`src/rtl/stoch_pkg.sv`:
```
// rtl/stoch_pkg.sv - shared types and width helpers for the stochastic decoder
package stoch_pkg;

    typedef enum logic {
        IDLE  = 1'b0,
        ACCUM = 1'b1
    } state_e;

    function automatic int cnt_width(input int window);
        return $clog2(window + 1);
    endfunction

    function automatic int out_width(input int window);
        return $clog2(window + 1) + 1;
    endfunction

    localparam int DEFAULT_WINDOW = 256;

    typedef logic signed [out_width(DEFAULT_WINDOW)-1:0] stoch_word_t;

endpackage

```
`src/rtl/stoch_signed_updown.sv`:
```
// rtl/stoch_signed_updown.sv - signed up/down accumulator for one bitstream pair
module stoch_signed_updown
    import stoch_pkg::*;
#(
    parameter int W = 10
) (
    input  logic                clk,
    input  logic                rst,
    input  logic                clear,
    input  logic                load,
    input  logic                en,
    input  logic                p,
    input  logic                m,
    output logic signed [W-1:0] sum
);

    logic signed [W-1:0] acc_q, acc_d;
    logic signed [W-1:0] delta;

    always_comb begin
        delta = '0;
        if (p && !m) begin
            delta = W'(1);
        end else if (!p && m) begin
            delta = {W{1'b1}};
        end
    end

    // load restarts the window, keeping this cycle's sample if it is valid
    always_comb begin
        acc_d = acc_q;
        if (clear) begin
            acc_d = '0;
        end else if (load) begin
            acc_d = en ? delta : '0;
        end else if (en) begin
            acc_d = acc_q + delta;
        end
    end

    always_ff @(posedge clk) begin
        if (rst) begin
            acc_q <= '0;
        end else begin
            acc_q <= acc_d;
        end
    end

    assign sum = acc_d;

endmodule

```
`src/rtl/stoch_signed_decoder.sv`:
```
// rtl/stoch_signed_decoder.sv - windowed p-m count decoder; STOCH_DEC_CONTINUOUS_EN selects free-running windows
module stoch_signed_decoder
    import stoch_pkg::*;
#(
    parameter  int CHANNELS = 3,
    parameter  int WINDOW   = 256,
    localparam int CNT_W    = cnt_width(WINDOW),
    localparam int OUT_W    = out_width(WINDOW)
) (
    input  logic                                   CLK,
    input  logic                                   RST,
    input  logic                                   start,
    input  logic                                   in_valid,
    input  logic [CHANNELS-1:0]                    x_p,
    input  logic [CHANNELS-1:0]                    x_m,
    output logic signed [CHANNELS-1:0][OUT_W-1:0]  y,
    output logic                                   y_valid,
    output logic                                   busy
);

    state_e                               state_q, state_d;
    logic [CNT_W-1:0]                     cnt_q, cnt_d;
    logic signed [CHANNELS-1:0][OUT_W-1:0] y_q, y_d;
    logic                                 y_valid_q;
    logic                                 take, last, start_acc, load;
    logic signed [OUT_W-1:0]              acc_next [CHANNELS];

    assign start_acc = (state_q == IDLE) && start;
    assign take      = (state_q == ACCUM) && in_valid;
    assign last      = take && (cnt_q == CNT_W'(WINDOW - 1));

`ifdef STOCH_DEC_CONTINUOUS_EN
    assign load = y_valid_q && (state_q == ACCUM);
`else
    assign load = 1'b0;
`endif

    always_ff @(posedge CLK) begin
        if (RST) begin
            state_q <= IDLE;
        end else begin
            state_q <= state_d;
        end
    end

    always_comb begin
        state_d = state_q;
        case (state_q)
            IDLE: begin
                if (start) begin
                    state_d = ACCUM;
                end
            end
            ACCUM: begin
`ifndef STOCH_DEC_CONTINUOUS_EN
                if (last) begin
                    state_d = IDLE;
                end
`endif
            end
            default: state_d = IDLE;
        endcase
    end

    always_comb begin
        busy = (state_q == ACCUM);
    end

    always_comb begin
        cnt_d = cnt_q;
        if (start_acc || last) begin
            cnt_d = '0;
        end else if (take) begin
            cnt_d = cnt_q + CNT_W'(1);
        end
    end

    always_comb begin
        y_d = y_q;
        for (int c = 0; c < CHANNELS; c++) begin
            if (last) begin
                y_d[c] = acc_next[c];
            end
        end
    end

    always_ff @(posedge CLK) begin
        if (RST) begin
            cnt_q     <= '0;
            y_q       <= '0;
            y_valid_q <= 1'b0;
        end else begin
            cnt_q     <= cnt_d;
            y_q       <= y_d;
            y_valid_q <= last;
        end
    end

    for (genvar c = 0; c < CHANNELS; c++) begin : g_ch
        stoch_signed_updown #(.W(OUT_W)) u_acc (
            .clk   (CLK),
            .rst   (RST),
            .clear (start_acc),
            .load  (load),
            .en    (take),
            .p     (x_p[c]),
            .m     (x_m[c]),
            .sum   (acc_next[c])
        );
    end

    assign y       = y_q;
    assign y_valid = y_valid_q;

endmodule

```
`config.mk`:
```
export PLATFORM = asap7
export DESIGN_NAME = stoch_signed_decoder
export DESIGN_NICKNAME = d
export VERILOG_FILES = /design/src/rtl/stoch_pkg.sv /design/src/rtl/stoch_signed_updown.sv /design/src/rtl/stoch_signed_decoder.sv
export SDC_FILE = /design/constraint.sdc
export NUM_CORES = 1
export LEC_CHECK = 0
export ABC_AREA = 0
export BUFFER_PORTS_ARGS = -buffer_cell BUFx4_ASAP7_75t_R
export CAP_MARGIN = 20
export CELL_PAD_IN_SITES_DETAIL_PLACEMENT = 1
export CELL_PAD_IN_SITES_GLOBAL_PLACEMENT = 2
export CORE_MARGIN = 1.5
export CORE_UTILIZATION = 35
export CORNER = TC
export CTS_CLUSTER_SIZE = 8
export DETAILED_ROUTE_END_ITERATION = 16
export PLACE_DENSITY = 0.76
export SYNTH_ARGS = -nofsm -noshare
export SYNTH_HDL_FRONTEND = slang
export SYNTH_SLANG_ARGS = --single-unit
```
`constraint.sdc`:
```
# times in ps, capacitances in fF
create_clock -name CLK -period 370 [get_ports CLK]
set_input_delay 74 -clock CLK [delete_from_list [all_inputs] [get_ports CLK]]
set_output_delay 74 -clock CLK [all_outputs]
set_load 1 [all_outputs]
```
; ---- Word-level counts from Yosys, hierarchy flattened
; Cells that the tools add are included.
[op_classes]
n_lt_le_gt_ge = 0
mux = 15
shifts = 0
n_addsub = 4
div = 0
bitwise = 1
reduce_logical = 17
multipliers = 0
eq_ne = 1
[op_table]
columns = operator, n
row1 = 2-to-1 mux 10 bit, 12
row2 = adder 10 bit, 3
row3 = "adder 9 x 1 -> 9 bit, second input constant", 1
row4 = "equality test 9 x 8 -> 1 bit, second input constant", 1
row5 = logical AND 1 bit, 9
row6 = zero test 1 bit, 6
row7 = 2-to-1 mux 1 bit, 2
row8 = one-hot mux 1 bit (2 select lines), 1
row9 = OR reduction 2 bit, 1
row10 = logical OR 1 bit, 1
row11 = NOT 1 bit, 1
[totals]
regBits = 71
inputBits = 10
elab_cells = 47
memories = 0
output_inout_bits = 32
ramBits = 0
rom_bits = 0
latchBits = 0

; ---- Logic depth before layout (Yosys ltp)
; Gate-level depths: netlist (run 1).
[logic_depth]
ltp_word = 7
ltp_mapped = 12
ltp_nobuf = 12

; ---- By module
; A second synthesis (run 1) with hierarchy kept.
[hier_totals]
cells_unflattened = 775
area_unflattened_um2 = 87.655
[modules_own_cells]
columns = mod, area_per_inst_um2, seq_area_each_um2, instances, cells_per_inst
row1 = stoch_signed_updown, 19.639, 2.916, 3, 175
row2 = stoch_signed_decoder, 28.737, 11.956, 1, 250

; ---- Worst setup path after synthesis (run 1)
; Ideal clock, no wire load.
[synth_path]
kind = input -> register
startpoint = in x_p[1]
endpoint = reg y_q (netlist bit y[16])
required_ps = 349.9
t_arrival_ps = 395.9
cell_stages = 12
path_slack_ps = -46.1
setup_ps = 20.1
path_buffers = 0
cell_sequence = INVx1 AND2x2 INVx1 AO21x1 FAx1 INVx1 OR3x1 OR4x1 AO21x1 XNOR2x2 AND2x2 AO21x1
[synth_via]
elab_chain_cells = 7
elab_cells_between_ends = 8
classes_between = add/sub (1) / mux (4) / reduce/logical (3)
[synth_rtl]
columns = item, line
row1 = start: declaration, stoch_signed_decoder.sv:14  ; input logic [CHANNELS-1:0] x_p,
row2 = zero test 1 bit, stoch_signed_updown.sv:24  ; end else if (!p && m) begin
row3 = logical AND 1 bit, stoch_signed_updown.sv:24
row4 = 2-to-1 mux 10 bit, stoch_signed_updown.sv:24
row5 = 2-to-1 mux 10 bit *, stoch_signed_updown.sv:22  ; if (p && !m) begin
row6 = adder 10 bit *, stoch_signed_updown.sv:37  ; acc_d = acc_q + delta;
row7 = 2-to-1 mux 10 bit *, stoch_signed_updown.sv:36  ; end else if (en) begin
row8 = 2-to-1 mux 10 bit *, stoch_signed_updown.sv:32  ; if (clear) begin
row9 = end signal: assignment, stoch_signed_decoder.sv:94  ; y_q <= y_d;
row10 = end: declaration, stoch_signed_decoder.sv:23  ; logic signed [CHANNELS-1:0][OUT_W-1:0] y_q, y_d;
; Mark *: on every way between the ends. The rest lies on a longest branch, timed or not.
; A chain may end at the register's enable or synchronous reset.

; ---- Final worst setup path (run 1)
[layout_path]
startpoint = reg g_ch[0].u_acc.acc_q[0]
endpoint = reg y_q (netlist bit y[8])
[layout_via]
elab_chain_cells = 3
[layout_rtl]
columns = item, line
row1 = start: declaration, stoch_signed_updown.sv:17  ; logic signed [W-1:0] acc_q, acc_d;
row2 = start signal: assignment, stoch_signed_updown.sv:43  ; acc_q <= '0;
row3 = start signal: assignment, stoch_signed_updown.sv:45  ; acc_q <= acc_d;
row4 = adder 10 bit, stoch_signed_updown.sv:37
row5 = 2-to-1 mux 10 bit, stoch_signed_updown.sv:36
row6 = 2-to-1 mux 10 bit, stoch_signed_updown.sv:32
; Every way passes these cells.

==> reports/qor.yml, run 1 <==
power_and_ir_drop:
  vdd_ir_drop_max_uv: 1940
  pwr-share-comb_pct: 13.1
  leakage_nw: 69.9
  p_per_area_nw_per_um2: 7210
  p_int_mw: 0.369
  pwr-share-clk_pct: 39.9
  seqPwrFrac_pct: 47.0
  p_switching_mw: 0.128
  p_sw_share_pct: 25.8
floorplan:
  start_util_pct: 35.4
  dieArea_um2: 250
  dieHeight_um: 15.8
  coreArea_um2: 162
  io_pins: 42
  row_count: 47
  die_w_um: 15.8
critical_path:
  crit_end: "y[8]$_SDFFE_PP0P_"
  reg2reg_to: "y[8]$_SDFFE_PP0P_"
  cp_num_cells: 8
  crit_family: "compound AO/OA/AOI/OAI gates"
  cp_slowest_cell: "DFFHQNx1"
  path_cells: "AO21x1 -> FAx1 -> INVx1 -> AND4x1 -> AND5x1 -> OA21x2 -> XNOR2x2 -> AO32x1"
  cp.required_ps: 430
  crit_arrival_ps: 393
  crit_buf_inv: 1
  crit_type: "flip-flop to flip-flop"
  r2r_slack_ps: 37
  path_max_fanout: 5
  cpPeakStageDelay_ps: 71
  startpoint: "g_ch[0].u_acc.acc_q[0]$_SDFF_PP0_"
  r2r-start: "g_ch[0].u_acc.acc_q[0]$_SDFF_PP0_"
  start_kind: "flip-flop"
  ff2ff_path_depth: 8
  cp-end-kind: "flip-flop"
route:
  wl_m3_um: 637
  wl_per_cell_um: 2.13
  drt-pass1-iter-count: 4
  ant_nets: 0
  vias_per_cell: 6.89
  wl_m2_um: 575
  drt_iter0_markers: 120
  vias: 4327
  wl_mm: 1.34
  route.detailed.drc: 0
  dr_wl_m4_um: 88
clocking:
  cts.sinks: 71
  htree_levels: 3
  cts.repair.resized: 0
  clk_path_buf_depth: 2
  cts_root_buffer: "BUFx4"
  postCtsSetupBuffers: 0
  holdBufCountCts: 0
  cts_buffers: 9
  insertion_delay_ps: 64
  clk_pin_slew_ps: 26
  cts_tree: "built"
synth:
  synth-warning-count: 1
  avgSynthCellArea_um2: 0.125
  syn_inst: 461
  synth-simple-area-share_pct: 26.7
  yosysUniqueCellTypes: 31
  syn-num-nets: 474
  synth.cell_area_um2: 57.5
  ys_ff_latch: 71
  ys_seq_area_share_pct: 36.0
  synth_comb_area_leader: "simple AND/OR/NAND/NOR gates"
  synthAdderAreaFrac_pct: 1.07
  synth_xor_area_share_pct: 7.82
  synth_compound_gate_area_share_pct: 20.5
timing:
  finalSetupViolCount: 0
  worst_slew_margin_rel_pct: 69.0
  final.min_clock_period_ps: 333
  finalCritPeriodShare_pct: 89.9
  rsz0062_at_grt: "no"
  drv_slew: 0
  tightest_slew_ps: 99.3
  max_freq_mhz: 3000
  hold_violations: 0
  setup_ws_ps: 37.2
  clock-skew-final_ps: 4.44
placed_design:
  place_ws_ps: -29.4
  place_area_um2: 66.6
  gp_congestion: 0.575
  portBuffers: 41
  dp_hpwl_mm: 1.02
grt:
  grt_pass1_wl_mm: 2.14
  grt_use_total_pct: 6.73
  grt_max_degree: 32
  grt_pass1_vias: 4169
  overflow: 0
final_layout:
  final_common_cell: "DFFHQNx1"
  fin_nets: 542
  layout_common_cells: "DFFHQNx1, INVx1, BUFx4"
  final_area_um2: 68.9
  num_antenna_cells: 0
  layout-drive-gt1-share_pct: 39.3
  area_growth_pct: 19.9
run_status:
  status: "complete, no violations"
hold_path:
  worstHoldPathType: "input port to flip-flop"
run:
  maxCapViolCount: 0
## area by class of cell
class                      count  area [um2]
fill                        1005        93.5
multi-input combinational    302        32.4
sequential                    71        20.7
timing repair buffer          79        7.68
inverter                      66        3.13
tap                           94        2.74
clock buffer                  12        1.91
clock inverter                 4       0.365
## cell usage after synthesis
cell type  number  area (um2)
DFFHQNx1       71        20.7
INVx1          65        2.84
AO21x1         34        2.97
AND2x2         26        2.27
NAND2x1        26        2.27
OA211x2        23        2.68
OA21x2         22        2.25
XNOR2x2        20        3.21
AND3x1         19        1.66
NOR2x1         19        1.66
OR3x1          19        1.66
BUFx2          18        1.31
AND4x1         14        1.43
OR4x1          13        1.33
OR2x2           9       0.787
OAI21x1         8       0.933
XOR2x2          8        1.28
AND5x1          6       0.700
AO32x1          6       0.700
OAI22x1         6       0.875
AOI21x1         5       0.583
NAND3x1         5       0.802
OR5x1           5       0.583
BUFx3           4       0.350
FAx1            3       0.612
AOI211x1        2       0.350
AO221x1         1       0.146
AO22x1          1       0.131
INVx2           1      0.0583
NOR3x1          1       0.160
OA22x2          1       0.146
## per-stage QoR
step	std cells	util, %	total power, mW	setup TNS [ps]	hold slack, ps
6_report	628	42.4	0.497	0	40.7
5_1_grt	628	42.4	0.511	0	39.7
4_1_cts	628	42.4	0.499	0	40.0
3_5_place_dp	612	41.0	0.309	-220	52.2
3_3_place_gp	612	41.0	0.308	-154	52.1
2_1_floorplan	461	-	0.292	-9.34	50.5
## layer usage
layer	vias up	part of all wire [%]	track usage, %
M7	-	0	0
M6	0	0	0
M5	0	2.7	1.92
M4	37	6.6	1.84
M3	181	48	13.1
M2	2394	43	15.9
M1	1715	-	-
## state kept, by name, indices dropped and copies added, names as in the netlist
name,count
cnt_q,9
y_valid,1
y,30
g_ch.u_acc.acc_q,30
busy,1
## power by group through the flow
| stage | combinational (mW) | clock [mW] | sequential [mW] |
|---|---|---|---|
| 6_report | 0.0652 | 0.198 | 0.234 |
| 3_3_place_gp | 0.0648 | 0 | 0.243 |
| 4_1_cts | 0.0656 | 0.200 | 0.234 |
| 5_1_grt | 0.0684 | 0.208 | 0.234 |
| 2_1_floorplan | 0.0498 | 0 | 0.242 |
| 3_5_place_dp | 0.0654 | 0 | 0.243 |
## worst min-delay path by stage
stage / start / to / slack (ps) / cells after the start
floorplan: y[6]$_SDFFE_PP0P_ / y[6]$_SDFFE_PP0P_ / 51 / 1
global placement: y[23]$_SDFFE_PP0P_ / y[23]$_SDFFE_PP0P_ / 52 / 1
detailed placement: y[3]$_SDFFE_PP0P_ / y[3]$_SDFFE_PP0P_ / 52 / 1
CTS: RST / g_ch[0].u_acc.acc_q[5]$_SDFF_PP0_ / 40 / 2
global route: RST / g_ch[0].u_acc.acc_q[5]$_SDFF_PP0_ / 40 / 2
finish: RST / g_ch[0].u_acc.acc_q[5]$_SDFF_PP0_ / 41 / 2
## cells by family after synthesis
logic type,after synthesis
AND/OR/NAND/NOR,162
AO/OA/AOI/OAI,109
buffers and inverters,88
flip-flops,71
XOR/XNOR,28
adder cells (fa/ha/maj),3
(Power assumes the default switching activity.)
==> run 2, diff against run 1 <==
--- a/config.mk
+++ b/config.mk
@@ -8,14 +8,12 @@
 export ABC_AREA = 0
 export BUFFER_PORTS_ARGS = -buffer_cell BUFx4_ASAP7_75t_R
 export CAP_MARGIN = 20
-export CELL_PAD_IN_SITES_DETAIL_PLACEMENT = 1
-export CELL_PAD_IN_SITES_GLOBAL_PLACEMENT = 2
 export CORE_MARGIN = 1.5
-export CORE_UTILIZATION = 35
+export CORE_UTILIZATION = 49
 export CORNER = TC
 export CTS_CLUSTER_SIZE = 8
 export DETAILED_ROUTE_END_ITERATION = 16
-export PLACE_DENSITY = 0.76
+export PLACE_DENSITY = 0.7
 export SYNTH_ARGS = -nofsm -noshare
 export SYNTH_HDL_FRONTEND = slang
 export SYNTH_SLANG_ARGS = --single-unit
==> reports/qor.yml, run 2 (synthesis gave the netlist of run 1 again) <==
route:
  drt_iter0_markers: 88
  vias_per_cell: 6.99
  vias: 4299
  wl_m3_um: 553
  wl_mm: 1.17
  wl_per_cell_um: 1.91
  drt-pass1-iter-count: 3
  route.detailed.drc: 0
  dr_wl_m4_um: 110
  wl_m2_um: 486
  ant_nets: 0
floorplan:
  io_pins: 42
  dieHeight_um: 13.8
  coreArea_um2: 114
  dieArea_um2: 191
  start_util_pct: 50.5
  die_w_um: 13.8
  row_count: 39
final_layout:
  area_growth_pct: 19.1
  layout_common_cells: "DFFHQNx1, INVx1, BUFx4"
  final_area_um2: 68.5
  nFillCells: 640
  final_common_cell: "DFFHQNx1"
  fin_nets: 546
  layout-drive-gt1-share_pct: 39.7
  num_antenna_cells: 0
timing:
  final.min_clock_period_ps: 350
  finalSetupViolCount: 0
  hold_violations: 0
  fin_tns_setup_ps: 0
  max_freq_mhz: 2860
  tightest_slew_ps: 83.7
  worst_slew_margin_rel_pct: 73.9
  finalHoldWorstSlack_ps: 44.6
  rsz0062_at_grt: "no"
  finalCritPeriodShare_pct: 94.5
  drv_slew: 0
  clock-skew-final_ps: 5.99
clocking:
  htree_levels: 3
  insertion_delay_ps: 66
  clk_path_buf_depth: 2
  cts_tree: "built"
  clk_pin_slew_ps: 22
  cts_root_buffer: "BUFx4"
  cts.repair.resized: 0
  holdBufCountCts: 0
  cts_buffers: 9
  cts.sinks: 71
  postCtsSetupBuffers: 0
critical_path:
  cp.required_ps: 428
  cpPeakStageDelay_ps: 64
  crit_arrival_ps: 407
  cp-end-kind: "flip-flop"
  r2r_slack_ps: 20
  crit_family: "simple AND/OR/NAND/NOR gates"
  crit_buf_inv: 1
  r2r-start: "cnt_q[1]$_SDFFE_PP0P_"
  cp_common_cell: "OR3x1"
  path_max_fanout: 6
  path_cells: "OR5x1 -> OR3x1 -> BUFx3 -> OR3x1 -> NOR3x1 -> NOR2x1 -> AO32x1"
  ff2ff_path_depth: 7
  start_kind: "flip-flop"
  cp_slowest_cell: "DFFHQNx1"
  crit_type: "flip-flop to flip-flop"
  reg2reg_to: "y[8]$_SDFFE_PP0P_"
grt:
  grt_pass1_wl_mm: 1.92
  grt_max_degree: 32
  grt_pass1_vias: 4030
  overflow: 0
  grt_use_total_pct: 7.64
placed_design:
  dp_hpwl_um: 871
  gp_congestion: 0.514
  portBuffers: 41
  place_area_um2: 66.5
hold_path:
  worstHoldStart: "RST"
  worstHoldPathType: "input port to flip-flop"
  min_to: "g_ch[0].u_acc.acc_q[5]$_SDFF_PP0_"
  min_path_cells: 2
power_and_ir_drop:
  power.total_mw: 0.474
  vdd_ir_drop_max_uv: 4810
  leakage_nw: 70.1
  p_per_area_nw_per_um2: 6920
run_status:
  status: "complete, no violations"
run:
  maxCapViolCount: 0
run 2: cell count changes in the layout (fill, tap and decap cells not counted):
cell,change
BUFx4f,+1
INVx3,-1
BUFx3,+4
INVx6,-1
BUFx10,+1
INVx5,-1
BUFx2,+1
BUFx24,-1
run 2: final cells by class:
| type | instances | area [um2] | share of cell area (%) |
|---|---|---|---|
| Clock buffer | 14 | 1.87 | 2.73 |
| Clock inverter | 1 | 0.0729 | 0.106 |
| Inverter | 66 | 3.13 | 4.58 |
| Multi-Input combinational cell | 302 | 32.4 | 47.3 |
| Sequential cell | 71 | 20.7 | 30.2 |
| Tap cell | 78 | 2.27 | 3.32 |
| Timing Repair Buffer | 83 | 8.03 | 11.7 |
run 2: worst reg2reg max path, stage delays in order (launching register included):
cell and delay (ps):
DFFHQNx1 64, OR5x1 62, OR3x1 37, BUFx3 23
OR3x1 35, NOR3x1 39, NOR2x1 43, AO32x1 42
run 2: how the worst max path moves through the flow:
stage,endpoint,cells after the start,start,slack (ps)
floorplan,y[16]$_SDFFE_PP0P_,12,x_p[1],-9
global placement,y[18]$_SDFFE_PP0P_,12,x_p[1],-20
detailed placement,y[18]$_SDFFE_PP0P_,12,x_p[1],-24
CTS,y[8]$_SDFFE_PP0P_,7,cnt_q[1]$_SDFFE_PP0P_,21
global route,y[8]$_SDFFE_PP0P_,7,cnt_q[1]$_SDFFE_PP0P_,6
finish,y[8]$_SDFFE_PP0P_,7,cnt_q[1]$_SDFFE_PP0P_,20
run 2: metrics by stage:
| step | instances | worst slack (ps) | utilization [%] |
|---|---|---|---|
| detailed placement | 600 | -24.2 | 58.5 |
| finish | 615 | 20.3 | 60.2 |
| floorplan | 461 | -9.34 | - |
| global route | 615 | 5.66 | 60.2 |
| global placement | 600 | -20.3 | 58.5 |
| CTS | 615 | 20.5 | 60.2 |
run 2: report_power, final:
| part | switching, mW | internal [mW] |
|---|---|---|
| clock network | 0.0806 | 0.0952 |
| registers | 0.00393 | 0.230 |
| logic | 0.0330 | 0.0314 |
| total | 0.118 | 0.356 |
run 2: routing by layer:
metal / GRT usage, % / part of all wire [%] / up-vias
M6: 0 / 0 / 0
M7: 0 / 0 / -
M1: - / - / 1722
M3: 14.9 / 47 / 212
M5: 1.99 / 2.0 / 0
M2: 17.7 / 41 / 2329
M4: 2.65 / 9.4 / 36
